`src/rtl/mano_pkg.sv`:
```
// Shared encodings and default widths for the Mano basic-computer datapath.
// The bus-source and ALU-operation codes match the control-unit encoding.
package mano_pkg;

   localparam int DW_DEF  = 16;
   localparam int AW_DEF  = 12;
   localparam int IOW_DEF = 8;

   typedef enum logic [2:0] {
      BUS_ZERO = 3'd0,
      BUS_AR   = 3'd1,
      BUS_PC   = 3'd2,
      BUS_DR   = 3'd3,
      BUS_AC   = 3'd4,
      BUS_IR   = 3'd5,
      BUS_TR   = 3'd6,
      BUS_MEM  = 3'd7
   } bus_sel_e;

   typedef enum logic [2:0] {
      ALU_AND  = 3'd0,
      ALU_ADD  = 3'd1,
      ALU_LDDR = 3'd2,
      ALU_INPR = 3'd3,
      ALU_CMA  = 3'd4,
      ALU_CIR  = 3'd5,
      ALU_CIL  = 3'd6,
      ALU_PASS = 3'd7
   } alu_op_e;

endpackage

```
`src/rtl/mano_datapath_w_if.sv`:
```
// Memory bus and FGI/FGO device handshake of the datapath.
// The master side is the datapath; the slave side is memory plus the I/O device.
interface mano_datapath_w_if #(
   parameter int DW  = 16,
   parameter int AW  = 12,
   parameter int IOW = 8
);
   logic [DW-1:0]  mem_rdata;
   logic [AW-1:0]  mem_addr;
   logic [DW-1:0]  bus;
   logic           in_valid;
   logic [IOW-1:0] in_data;
   logic           in_ready;
   logic           out_ack;
   logic           out_valid;
   logic [IOW-1:0] outr;

   modport master (
      input  mem_rdata, in_valid, in_data, out_ack,
      output mem_addr, bus, in_ready, out_valid, outr
   );

   modport slave (
      output mem_rdata, in_valid, in_data, out_ack,
      input  mem_addr, bus, in_ready, out_valid, outr
   );
endinterface

```
`src/rtl/mano_alu_w.sv`:
```
// Combinational ALU feeding AC and the E carry: logic, add, rotate-through-E
// and the INPR merge into the low I/O byte of AC.
module mano_alu_w
   import mano_pkg::*;
#(
   parameter int DW  = 16,
   parameter int IOW = 8
) (
   input  logic [DW-1:0]  ac,
   input  logic [DW-1:0]  dr,
   input  logic           e,
   input  logic [IOW-1:0] inpr,
   input  alu_op_e        op,
   output logic [DW-1:0]  res,
   output logic           carry
);

   always_comb begin
      res   = ac;
      carry = e;
      case (op)
         ALU_AND:  res = ac & dr;
         ALU_ADD:  {carry, res} = {1'b0, ac} + {1'b0, dr};
         ALU_LDDR: res = dr;
         ALU_INPR: res[IOW-1:0] = inpr;
         ALU_CMA:  res = ~ac;
         ALU_CIR: begin
            res   = {e, ac[DW-1:1]};
            carry = ac[0];
         end
         ALU_CIL: begin
            res   = {ac[DW-2:0], e};
            carry = ac[DW-1];
         end
         ALU_PASS: res = ac;
      endcase
   end

endmodule

```
`src/rtl/mano_datapath_w.sv`:
```
// Mano basic-computer datapath: register file, common bus, E flip-flop and
// FGI/FGO I/O flags, driven by per-register strobes from the control unit.
module mano_datapath_w
   import mano_pkg::*;
#(
   parameter int DW  = DW_DEF,
   parameter int AW  = AW_DEF,
   parameter int IOW = IOW_DEF
) (
   input  logic                clk,
   input  logic                reset_n,
   input  bus_sel_e            bus_sel,
   input  alu_op_e             alu_op,
   input  logic                ar_ld, ar_inc, ar_clr,
   input  logic                pc_ld, pc_inc, pc_clr,
   input  logic                dr_ld, dr_inc, dr_clr,
   input  logic                ac_ld, ac_inc, ac_clr,
   input  logic                tr_ld, tr_inc, tr_clr,
   input  logic                ir_ld, outr_ld,
   input  logic                e_clr, e_cmp, e_ld,
   input  logic                fgi_clr,
   mano_datapath_w_if.master   io,
   output logic [AW-1:0]       ar,
   output logic [AW-1:0]       pc,
   output logic [DW-1:0]       dr,
   output logic [DW-1:0]       ac,
   output logic [DW-1:0]       ir,
   output logic [DW-1:0]       tr,
   output logic                e,
   output logic                fgi,
   output logic                fgo,
   output logic                ac_zero,
   output logic                ac_neg,
   output logic                dr_zero
);

   logic [AW-1:0]  ar_q, ar_d, pc_q, pc_d;
   logic [DW-1:0]  dr_q, dr_d, ac_q, ac_d, ir_q, ir_d, tr_q, tr_d;
   logic [IOW-1:0] outr_q, outr_d, inpr_q, inpr_d;
   logic           e_q, e_d, fgi_q, fgi_d, fgo_q, fgo_d;
   logic [DW-1:0]  bus_w, alu_res;
   logic           alu_carry;

   always_comb begin
      bus_w = '0;
      case (bus_sel)
         BUS_ZERO: bus_w = '0;
         BUS_AR:   bus_w = DW'(ar_q);
         BUS_PC:   bus_w = DW'(pc_q);
         BUS_DR:   bus_w = dr_q;
         BUS_AC:   bus_w = ac_q;
         BUS_IR:   bus_w = ir_q;
         BUS_TR:   bus_w = tr_q;
         BUS_MEM:  bus_w = io.mem_rdata;
      endcase
   end

   mano_alu_w #(.DW(DW), .IOW(IOW)) u_alu (
      .ac    (ac_q),
      .dr    (dr_q),
      .e     (e_q),
      .inpr  (inpr_q),
      .op    (alu_op),
      .res   (alu_res),
      .carry (alu_carry)
   );

   // Every register resolves clear over load over increment.
   always_comb begin
      ar_d = ar_clr ? '0 : ar_ld ? bus_w[AW-1:0] : ar_inc ? ar_q + AW'(1) : ar_q;
      pc_d = pc_clr ? '0 : pc_ld ? bus_w[AW-1:0] : pc_inc ? pc_q + AW'(1) : pc_q;
      dr_d = dr_clr ? '0 : dr_ld ? bus_w : dr_inc ? dr_q + DW'(1) : dr_q;
      ac_d = ac_clr ? '0 : ac_ld ? alu_res : ac_inc ? ac_q + DW'(1) : ac_q;
      tr_d = tr_clr ? '0 : tr_ld ? bus_w : tr_inc ? tr_q + DW'(1) : tr_q;
      ir_d = ir_ld ? bus_w : ir_q;
      outr_d = outr_ld ? bus_w[IOW-1:0] : outr_q;
      e_d = e_clr ? 1'b0 : e_cmp ? ~e_q : e_ld ? alu_carry : e_q;
   end

   // An offer arriving with fgi_clr while FGI is set waits one cycle.
   always_comb begin
      fgi_d  = fgi_q;
      inpr_d = inpr_q;
      if (io.in_valid && !fgi_q) begin
         inpr_d = io.in_data;
         fgi_d  = 1'b1;
      end else if (fgi_clr) begin
         fgi_d  = 1'b0;
      end
      fgo_d = fgo_q;
      if (outr_ld) fgo_d = 1'b0;
      else if (io.out_ack) fgo_d = 1'b1;
   end

   always_ff @(posedge clk or negedge reset_n) begin
      if (!reset_n) begin
         ar_q   <= '0;
         pc_q   <= '0;
         dr_q   <= '0;
         ac_q   <= '0;
         ir_q   <= '0;
         tr_q   <= '0;
         outr_q <= '0;
         inpr_q <= '0;
         e_q    <= 1'b0;
         fgi_q  <= 1'b0;
         fgo_q  <= 1'b1;
      end else begin
         ar_q   <= ar_d;
         pc_q   <= pc_d;
         dr_q   <= dr_d;
         ac_q   <= ac_d;
         ir_q   <= ir_d;
         tr_q   <= tr_d;
         outr_q <= outr_d;
         inpr_q <= inpr_d;
         e_q    <= e_d;
         fgi_q  <= fgi_d;
         fgo_q  <= fgo_d;
      end
   end

   assign io.mem_addr  = ar_q;
   assign io.bus       = bus_w;
   assign io.in_ready  = ~fgi_q;
   assign io.out_valid = ~fgo_q;
   assign io.outr      = outr_q;

   assign ar      = ar_q;
   assign pc      = pc_q;
   assign dr      = dr_q;
   assign ac      = ac_q;
   assign ir      = ir_q;
   assign tr      = tr_q;
   assign e       = e_q;
   assign fgi     = fgi_q;
   assign fgo     = fgo_q;
   assign ac_zero = (ac_q == '0);
   assign ac_neg  = ac_q[DW-1];
   assign dr_zero = (dr_q == '0);

endmodule

```
`src/flat_wrapper.sv`:
```
// flat-port wrapper written by rule: the top's interface ports become plain ports
module mano_datapath_w_flat import mano_pkg::*;
#(
   parameter int DW  = DW_DEF,
   parameter int AW  = AW_DEF,
   parameter int IOW = IOW_DEF
)
  (clk, reset_n, bus_sel, alu_op, ar_ld, ar_inc, ar_clr, pc_ld, pc_inc, pc_clr, dr_ld, dr_inc, dr_clr, ac_ld, ac_inc, ac_clr, tr_ld, tr_inc, tr_clr, ir_ld, outr_ld, e_clr, e_cmp, e_ld, fgi_clr, ar, pc, dr, ac, ir, tr, e, fgi, fgo, ac_zero, ac_neg, dr_zero, io_mem_rdata, io_in_valid, io_in_data, io_out_ack, io_mem_addr, io_bus, io_in_ready, io_out_valid, io_outr);
  mano_datapath_w_if #(.DW(DW), .AW(AW), .IOW(IOW)) io_i ();
  input  logic clk;
  input  logic reset_n;
  input  bus_sel_e bus_sel;
  input  alu_op_e alu_op;
  input  logic ar_ld;
  input  logic ar_inc;
  input  logic ar_clr;
  input  logic pc_ld;
  input  logic pc_inc;
  input  logic pc_clr;
  input  logic dr_ld;
  input  logic dr_inc;
  input  logic dr_clr;
  input  logic ac_ld;
  input  logic ac_inc;
  input  logic ac_clr;
  input  logic tr_ld;
  input  logic tr_inc;
  input  logic tr_clr;
  input  logic ir_ld;
  input  logic outr_ld;
  input  logic e_clr;
  input  logic e_cmp;
  input  logic e_ld;
  input  logic fgi_clr;
  output logic [AW-1:0] ar;
  output logic [AW-1:0] pc;
  output logic [DW-1:0] dr;
  output logic [DW-1:0] ac;
  output logic [DW-1:0] ir;
  output logic [DW-1:0] tr;
  output logic e;
  output logic fgi;
  output logic fgo;
  output logic ac_zero;
  output logic ac_neg;
  output logic dr_zero;
  input wire logic [$bits(io_i.mem_rdata)-1:0] io_mem_rdata;
  input wire logic [$bits(io_i.in_valid)-1:0] io_in_valid;
  input wire logic [$bits(io_i.in_data)-1:0] io_in_data;
  input wire logic [$bits(io_i.out_ack)-1:0] io_out_ack;
  output wire logic [$bits(io_i.mem_addr)-1:0] io_mem_addr;
  output wire logic [$bits(io_i.bus)-1:0] io_bus;
  output wire logic [$bits(io_i.in_ready)-1:0] io_in_ready;
  output wire logic [$bits(io_i.out_valid)-1:0] io_out_valid;
  output wire logic [$bits(io_i.outr)-1:0] io_outr;
  assign io_i.mem_rdata = io_mem_rdata;
  assign io_i.in_valid = io_in_valid;
  assign io_i.in_data = io_in_data;
  assign io_i.out_ack = io_out_ack;
  assign io_mem_addr = io_i.mem_addr;
  assign io_bus = io_i.bus;
  assign io_in_ready = io_i.in_ready;
  assign io_out_valid = io_i.out_valid;
  assign io_outr = io_i.outr;
  mano_datapath_w #(.DW(DW), .AW(AW), .IOW(IOW)) u_core (.clk(clk), .reset_n(reset_n), .bus_sel(bus_sel), .alu_op(alu_op), .ar_ld(ar_ld), .ar_inc(ar_inc), .ar_clr(ar_clr), .pc_ld(pc_ld), .pc_inc(pc_inc), .pc_clr(pc_clr), .dr_ld(dr_ld), .dr_inc(dr_inc), .dr_clr(dr_clr), .ac_ld(ac_ld), .ac_inc(ac_inc), .ac_clr(ac_clr), .tr_ld(tr_ld), .tr_inc(tr_inc), .tr_clr(tr_clr), .ir_ld(ir_ld), .outr_ld(outr_ld), .e_clr(e_clr), .e_cmp(e_cmp), .e_ld(e_ld), .fgi_clr(fgi_clr), .io(io_i), .ar(ar), .pc(pc), .dr(dr), .ac(ac), .ir(ir), .tr(tr), .e(e), .fgi(fgi), .fgo(fgo), .ac_zero(ac_zero), .ac_neg(ac_neg), .dr_zero(dr_zero));
endmodule
```
`config.mk`:
```
export PLATFORM = asap7
export DESIGN_NAME = mano_datapath_w_flat
export DESIGN_NICKNAME = d
export VERILOG_FILES = /design/src/rtl/mano_pkg.sv /design/src/rtl/mano_datapath_w_if.sv /design/src/rtl/mano_alu_w.sv /design/src/rtl/mano_datapath_w.sv /design/src/flat_wrapper.sv
export SDC_FILE = /design/constraint.sdc
export NUM_CORES = 1
export LEC_CHECK = 0
export BUFFER_PORTS_ARGS = -buffer_cell BUFx2_ASAP7_75t_R
export CORE_AREA = 1 1 18.9 19.1
export CORNER = TC
export DETAILED_ROUTE_END_ITERATION = 7
export DIE_AREA = 0 0 19.9 20.1
export MAX_ROUTING_LAYER = M5
export PLACE_DENSITY = 0.79
export SYNTH_ARGS = -nofsm -noshare
export SYNTH_HDL_FRONTEND = slang
export SYNTH_HIERARCHICAL = 1
export SYNTH_MINIMUM_KEEP_SIZE = 0
export SYNTH_SLANG_ARGS = --single-unit
```
`constraint.sdc`:
```
# times in ps, capacitances in fF
create_clock -name clk -period 405 [get_ports clk]
set_clock_uncertainty 15 [all_clocks]
set_input_delay 20.25 -clock clk [delete_from_list [all_inputs] [get_ports clk]]
set_output_delay 20.25 -clock clk [all_outputs]
set_load 0.5 [all_outputs]
```
== Yosys cells after proc, flatten, opt, wreduce, memory -nomap -nowiden ==
Index checks and enable logic that the tools add are counted.
Cells by class
  equal/unequal tests: 16
  add/sub/neg operators: 6
  reductions and logical operators: 18
  mux-type cells: 26
  bitwise operators: 5
Operators by type and width (number)
  two-way mux 16 bit: 9
  case mux 16 bit (8 select lines): 1
  two-way mux 12 bit: 6
  case mux 8 bit (7 select lines): 1
  adder 16 x 1 -> 16 bit (second input constant): 3
  case mux 8 bit (6 select lines): 1
  logical NOT 16 bit: 2
  adder 12 x 1 -> 12 bit (second input constant): 2
  equality test 3 bit (second input constant): 8
  nonzero test 3 bit: 6
  adder 16 x 16 -> 17 bit: 1
  AND 16 bit: 1
  NOT 16 bit: 1
  equality test 3 x 2 -> 1 bit (second input constant): 4
  != test 8 x 1 -> 1 bit (second input constant): 1
  two-way mux 1 bit: 7
  equality test 3 x 1 -> 1 bit (second input constant): 2
  logical NOT 3 bit: 2
  AND reduction 2 bit: 3
  nonzero test 5 bit: 1
  nonzero test 2 bit: 2
  != test 3 bit (second input constant): 1
  NOT 1 bit: 3
  case mux 1 bit (3 select lines): 1
  other kinds (2): 2
Word-level totals
  output and inout port bits: 132
  register bits: 107
  word-level logic and storage cells: 83

== Longest topological paths before layout ==
  depth after elaboration: 5
  mapped depth: 14

== Modules after synthesis ==
The synthesis kept the hierarchy.
By module, submodules not included
  mano_datapath_w: sequential area each 40.562 sq um, cells an instance 894, area each 111.100 sq um, instances 1
  mano_alu_w: sequential area each 0.000 sq um, cells an instance 286, area each 30.618 sq um, instances 1

== Worst setup path after synthesis ==
No wires, ideal clock.
  path kind: flip-flop to flip-flop
  start point: register u_core.ac_q[0], in the netlist u_core/ac[0]
  end point: register u_core.ac_q[10], in the netlist u_core/ac[10]
  buffers on the path: 1
  period minus slack after synthesis: 454.5 ps
  data arrival time: 410.9 ps
  setup time: 28.6 ps
  path slack: -49.5 ps
  required time: 361.4 ps
  stages on the path, launching flop included: 15
  path through: DFFASRHQNx1 -> INVx1 -> BUFx2 -> AND2x2 -> FAx1 -> INVx1 -> AO221x1 -> AO32x2 -> AO31x2 -> XOR2x1 -> OA21x2 -> OA22x2 -> NAND2x1 -> AO21x1 -> OAI21x1
On the way
  longest elaborated chain between the ends: 4
  elaborated cells between the ends (all ways): 6
  classes of those cells: 2 x add/sub; 4 x mux
RTL lines
  start: declaration: line mano_datapath_w.sv:38  | logic [DW-1:0] dr_q, dr_d, ac_q, ac_d, ir_q, ir_d, tr_q, tr_d;
  start signal: assignment: line mano_datapath_w.sv:100  | ac_q <= '0;
  start signal: assignment: line mano_datapath_w.sv:112  | ac_q <= ac_d;
  adder 16 x 16 -> 17 bit: line mano_alu_w.sv:23  | ALU_ADD: {carry, res} = {1'b0, ac} + {1'b0, dr};
  case mux 8 bit (6 select lines): line mano_alu_w.sv:21  | case (op)
  named net u_core.alu_res[10]: line mano_datapath_w.sv:41  | logic [DW-1:0] bus_w, alu_res;
  two-way mux 16 bit (2 in a row): line mano_datapath_w.sv:73  | ac_d = ac_clr ? '0 : ac_ld ? alu_res : ac_inc ? ac_q + DW'(1) : ac_q;
The timed path passes the listed nets, and every way through them passes these cells. The select of a mux whose other input is x is not followed.
A chain may end at the register's enable or synchronous reset.

== Worst setup path after layout ==
  start point: register u_core.dr_q[0], in the netlist u_core/dr[0]
  end point: register u_core.ac_q[12], in the netlist u_core/ac[12]
On the way
  longest elaborated chain between the ends: 4
RTL lines
  start: declaration: line mano_datapath_w.sv:38
  start signal: assignment: line mano_datapath_w.sv:111  | dr_q <= dr_d;
  adder 16 x 16 -> 17 bit: line mano_alu_w.sv:23
  case mux 8 bit (6 select lines): line mano_alu_w.sv:21
  named net u_core.alu_res[12]: line mano_datapath_w.sv:41
  two-way mux 16 bit (2 in a row): line mano_datapath_w.sv:73
The timed path passes the listed nets, and every way through them passes these cells.

==> metrics.csv <==
stage,metric,value,unit
outcome,status,completed,
route,Avg Vias per Cell,8.02,
worst_hold_path,WHS Path Cells,6,
global_route,vias in the first global route,12000,
floorplan,IO Pins,187,
critical_path,critical path class,reg2reg,
timing,worst rel slew slack,0.241,
synthesis,"Seq/Total Area, Yosys",0.286,
pwr,Clock Power Share,0.253,
pwr,P_sw,0.349,mW
critical_path,R2R Setup Slk,5,ps
worst_hold_path,Hold Crit Start,e_cmp,
route,Post-DRT Antenna Nets,0,
synthesis,most frequent cell after synthesis,INVx1,
critical_path,Startpoint Class,flip-flop,
synthesis,Synth cell types,47,
floorplan,Die X,19.9,um
critical_path,reg-to-reg startpoint,u_core/dr[0]$_DFFE_PN0P_,
route,1st-iter DRT viols,646,
route,drt drc,0,
critical_path,crit path DAT,456,ps
clock_tree,Root Driver,BUFx4,
synthesis,Syn Inst Count,1180,
timing,RSZ-0062 raised after global routing,yes,
finish,Final Util,0.550,
critical_path,max incr delay on CP,70,ps
critical_path,WP data required,461,ps
critical_path,Critical Path Sink Type,flip-flop,
place,# placed instances,1576,
clock_tree,H-Tree Level Count,3,
synthesis,most frequent cells after synthesis,"157 x INVx1, 107 x DFFASRHQNx1, 105 x AO21x1",
timing,final period utilization,0.989,
worst_hold_path,hold crit path type,in2reg,
synthesis,Avg Inst Size Synth,0.120,um^2
floorplan,# rows,66,
global_route,GRT Total Usage,0.178,
place,DP Worst Slack,9.29,ps
global_route,first-pass GRT wire length,6.79,mm
synthesis,total of warnings raised by yosys,34,
route,WL per Instance,2.68,um
timing,fin worst setup slack,4.50,ps
global_route,GRT overflow,0,
worst_hold_path,WHS Endpoint,u_core/e$_DFFE_PN0P_,
critical_path,"Slowest-stage cell, CP",DFFASRHQNx1,
route,Pre-antenna DRT Iters,4,
route,drt total wl,4.63,mm
pwr,Leak Pwr,147,nW
pwr,Switching Fraction,0.429,
finish,Final #Nets,1643,
clock_tree,CTS Sinks,107,
timing,fin crit period,400,ps
synthesis,Post-Syn Area,142,um^2
pwr,worst vdd ir,2450,uV
place,DPL Wire Length,3.42,mm
run,Max-Cap Viols,0,
finish,n_diodes,0,
timing,Worst Max-Slew Pin Slew,243,ps
clock_tree,"Clk Latency, worst-skew pair",78,ps
pwr,Gate power share,0.420,
timing,Highest Clock Rate,2.50,GHz
floorplan,Initial Util,0.445,
timing,max-slew violations,0,
timing,setup violators final,0,
finish,Layout Cells excl Fill,1724,
clock_tree,CTS tree,done,
place,global placement routability congestion,0.743,
synthesis,Synth area leader,DFFASRHQNx1,
pwr,pwr/cell area,4640,mW/mm^2
pwr,Int Pwr,0.464,mW
synthesis,top_reg_cell synth,DFFASRHQNx1,
floorplan,Die Span Y,20.1,um
finish,layout cell share with drive strength beyond 1,0.420,
place,IO Port Bufs,186,
critical_path,CP Max Fanout,4,
floorplan,Die Footprint,400,um^2
critical_path,r2r endpoint,u_core/ac[12]$_DFFE_PN0P_,
floorplan,Placeable Area,319,um^2
clock_tree,"CTS clk-pin slew, worst paths",42,ps
pwr,Sequential Power Share,0.327,
finish,Layout area overhead,23.5,%
global_route,pin count of the biggest net entering global routing,57,
route,via count,13800,
timing,Fin. Hold Viols,0,
critical_path,FF-to-FF path depth,14,
synthesis,async set-or-reset flop fraction in the synthesized netlist,1.00,
synthesis,"FF+latch count, synth",107,
clock_tree,TritonCTS Buffers,9,
clock_tree,Clock Path Buffers,2,
synthesis,ranking of synthesized cells by area,"DFFASRHQNx1 29%, AO21x1 6.5%, INVx1 4.8%",
critical_path,crit-path cells,"INVx2, AND2x4, FAx1, INVx1, AO221x1, AO32x2, AO31x2, AO21x1, BUFx3, AOI21x1, NOR3x1, NAND2x1, OA21x2, NOR2x1",
synthesis,Yosys top cell area share,0.286,
==> power groups by stage <==
stage                     clock network (mW)  logic [mW]  registers (mW)
after CTS                              0.203       0.334           0.265
after global placement                     0       0.304           0.272
final                                  0.205       0.341           0.266
after floorplan                            0       0.219           0.269
after global routing                   0.213       0.353           0.267
after detailed placement                   0       0.306           0.273
==> cell type report <==
cell class | instances | area (um^2)
multi-input combinational | 812 | 86.3
sequential | 107 | 40.6
inverter | 158 | 7.01
clock buffer | 9 | 0.919
clock inverter | 7 | 1.82
fill | 1620 | 143
timing repair buffer | 392 | 30.0
tie | 107 | 4.68
tap | 132 | 3.85
==> worst max path at each step <==
stage / start / endpoint / slack (ps) / cells past startpoint
floorplan: u_core/ac[0]$_DFFE_PN0P_ / u_core/ac[10]$_DFFE_PN0P_ / -32 / 14
detailed placement: u_core/ac[1]$_DFFE_PN0P_ / u_core/ac[15]$_DFFE_PN0P_ / 9 / 13
finish: u_core/dr[0]$_DFFE_PN0P_ / u_core/ac[12]$_DFFE_PN0P_ / 5 / 14
global placement: u_core/ac[1]$_DFFE_PN0P_ / u_core/ac[15]$_DFFE_PN0P_ / 18 / 13
global route: u_core/dr[0]$_DFFE_PN0P_ / u_core/ac[12]$_DFFE_PN0P_ / -4 / 14
CTS: u_core/dr[0]$_DFFE_PN0P_ / u_core/e$_DFFE_PN0P_ / 9 / 13
==> metal layers <==
metal | global-route usage | wire length (um) | up-vias
M6 | - | 0 | 0
M4 | 0.0501 | 744 | 170
M7 | - | 0 | -
M1 | - | - | 4864
M5 | 0.0369 | 178 | 0
M2 | 0.316 | 1510 | 7225
M3 | 0.265 | 2200 | 1571
==> cell families after synthesis <==
logic type | share of synthesized area
AO/OA/AOI/OAI | 0.283
XOR/XNOR | 0.0527
adder cells (fa/ha/maj) | 0.0117
buffers and inverters | 0.105
flip-flops | 0.286
other | 0.000309
AND/OR/NAND/NOR | 0.261
==> state kept, by name (all words and copies together) (netlist names) <==
register / count
u_core/fgi: 1
u_core/dr: 16
u_core/ir: 16
u_core/tr: 16
u_core/inpr_q: 8
u_core/ac: 16
u_core/fgo: 1
u_core/pc: 12
u_core/e: 1
u_core/io.outr: 8
u_core/ar: 12
==> critical path: cells and delay by family, from the launching register on <==
| family | cells | cell delay [ps] |
|---|---|---|
| compound gates | 6 | 168 |
| flops | 1 | 70 |
| simple gates | 4 | 66 |
| buf+inv | 3 | 49 |
| fa+ha+maj | 1 | 25 |
==> metrics by stage <==
stage	TNS [ps]	cell area, um^2	power [mW]	hold WS [ps]
after global routing	-5.80	175	0.833	1.43
after detailed placement	0	163	0.579	17.6
after CTS	0	175	0.802	0.150
final	0	175	0.812	0.896
after floorplan	-122	147	0.488	-21.4
after global placement	0	163	0.576	18.1
==> layout by cell type (no fill, tap or decap), types with 14 or more instances in the layout <==
cell / Yosys / routed
TIEHIx1: 1 / 107
NAND2x1: 69 / 69
OR3x1: 60 / 60
AOI21x1: 15 / 15
XOR2x2: 20 / 20
OR4x1: 35 / 35
DFFASRHQNx1: 107 / 107
OAI21x1: 26 / 26
AND3x1: 51 / 51
AO221x1: 37 / 37
AO22x1: 14 / 14
BUFx3: 12 / 77
AND2x2: 71 / 70
NOR2x1: 39 / 39
AND4x1: 20 / 20
BUFx2: 85 / 312
OA21x2: 65 / 65
XNOR2x2: 20 / 20
INVx1: 157 / 151
AO21x1: 105 / 105
OA211x2: 17 / 17
AO32x1: 40 / 40
OR2x2: 26 / 26
OR5x1: 17 / 17
==> repair_timing <==
item | 4_1_cts | 5_1_grt
hold buffers | 127 | 1
endpoints found under the hold margin | 125 | 1
setup buffers | 0 | 4
resized for setup | 0 | 4
setup endpoints to repair | 0 | 5
No activity file was read; power rests on OpenSTA's default activity.
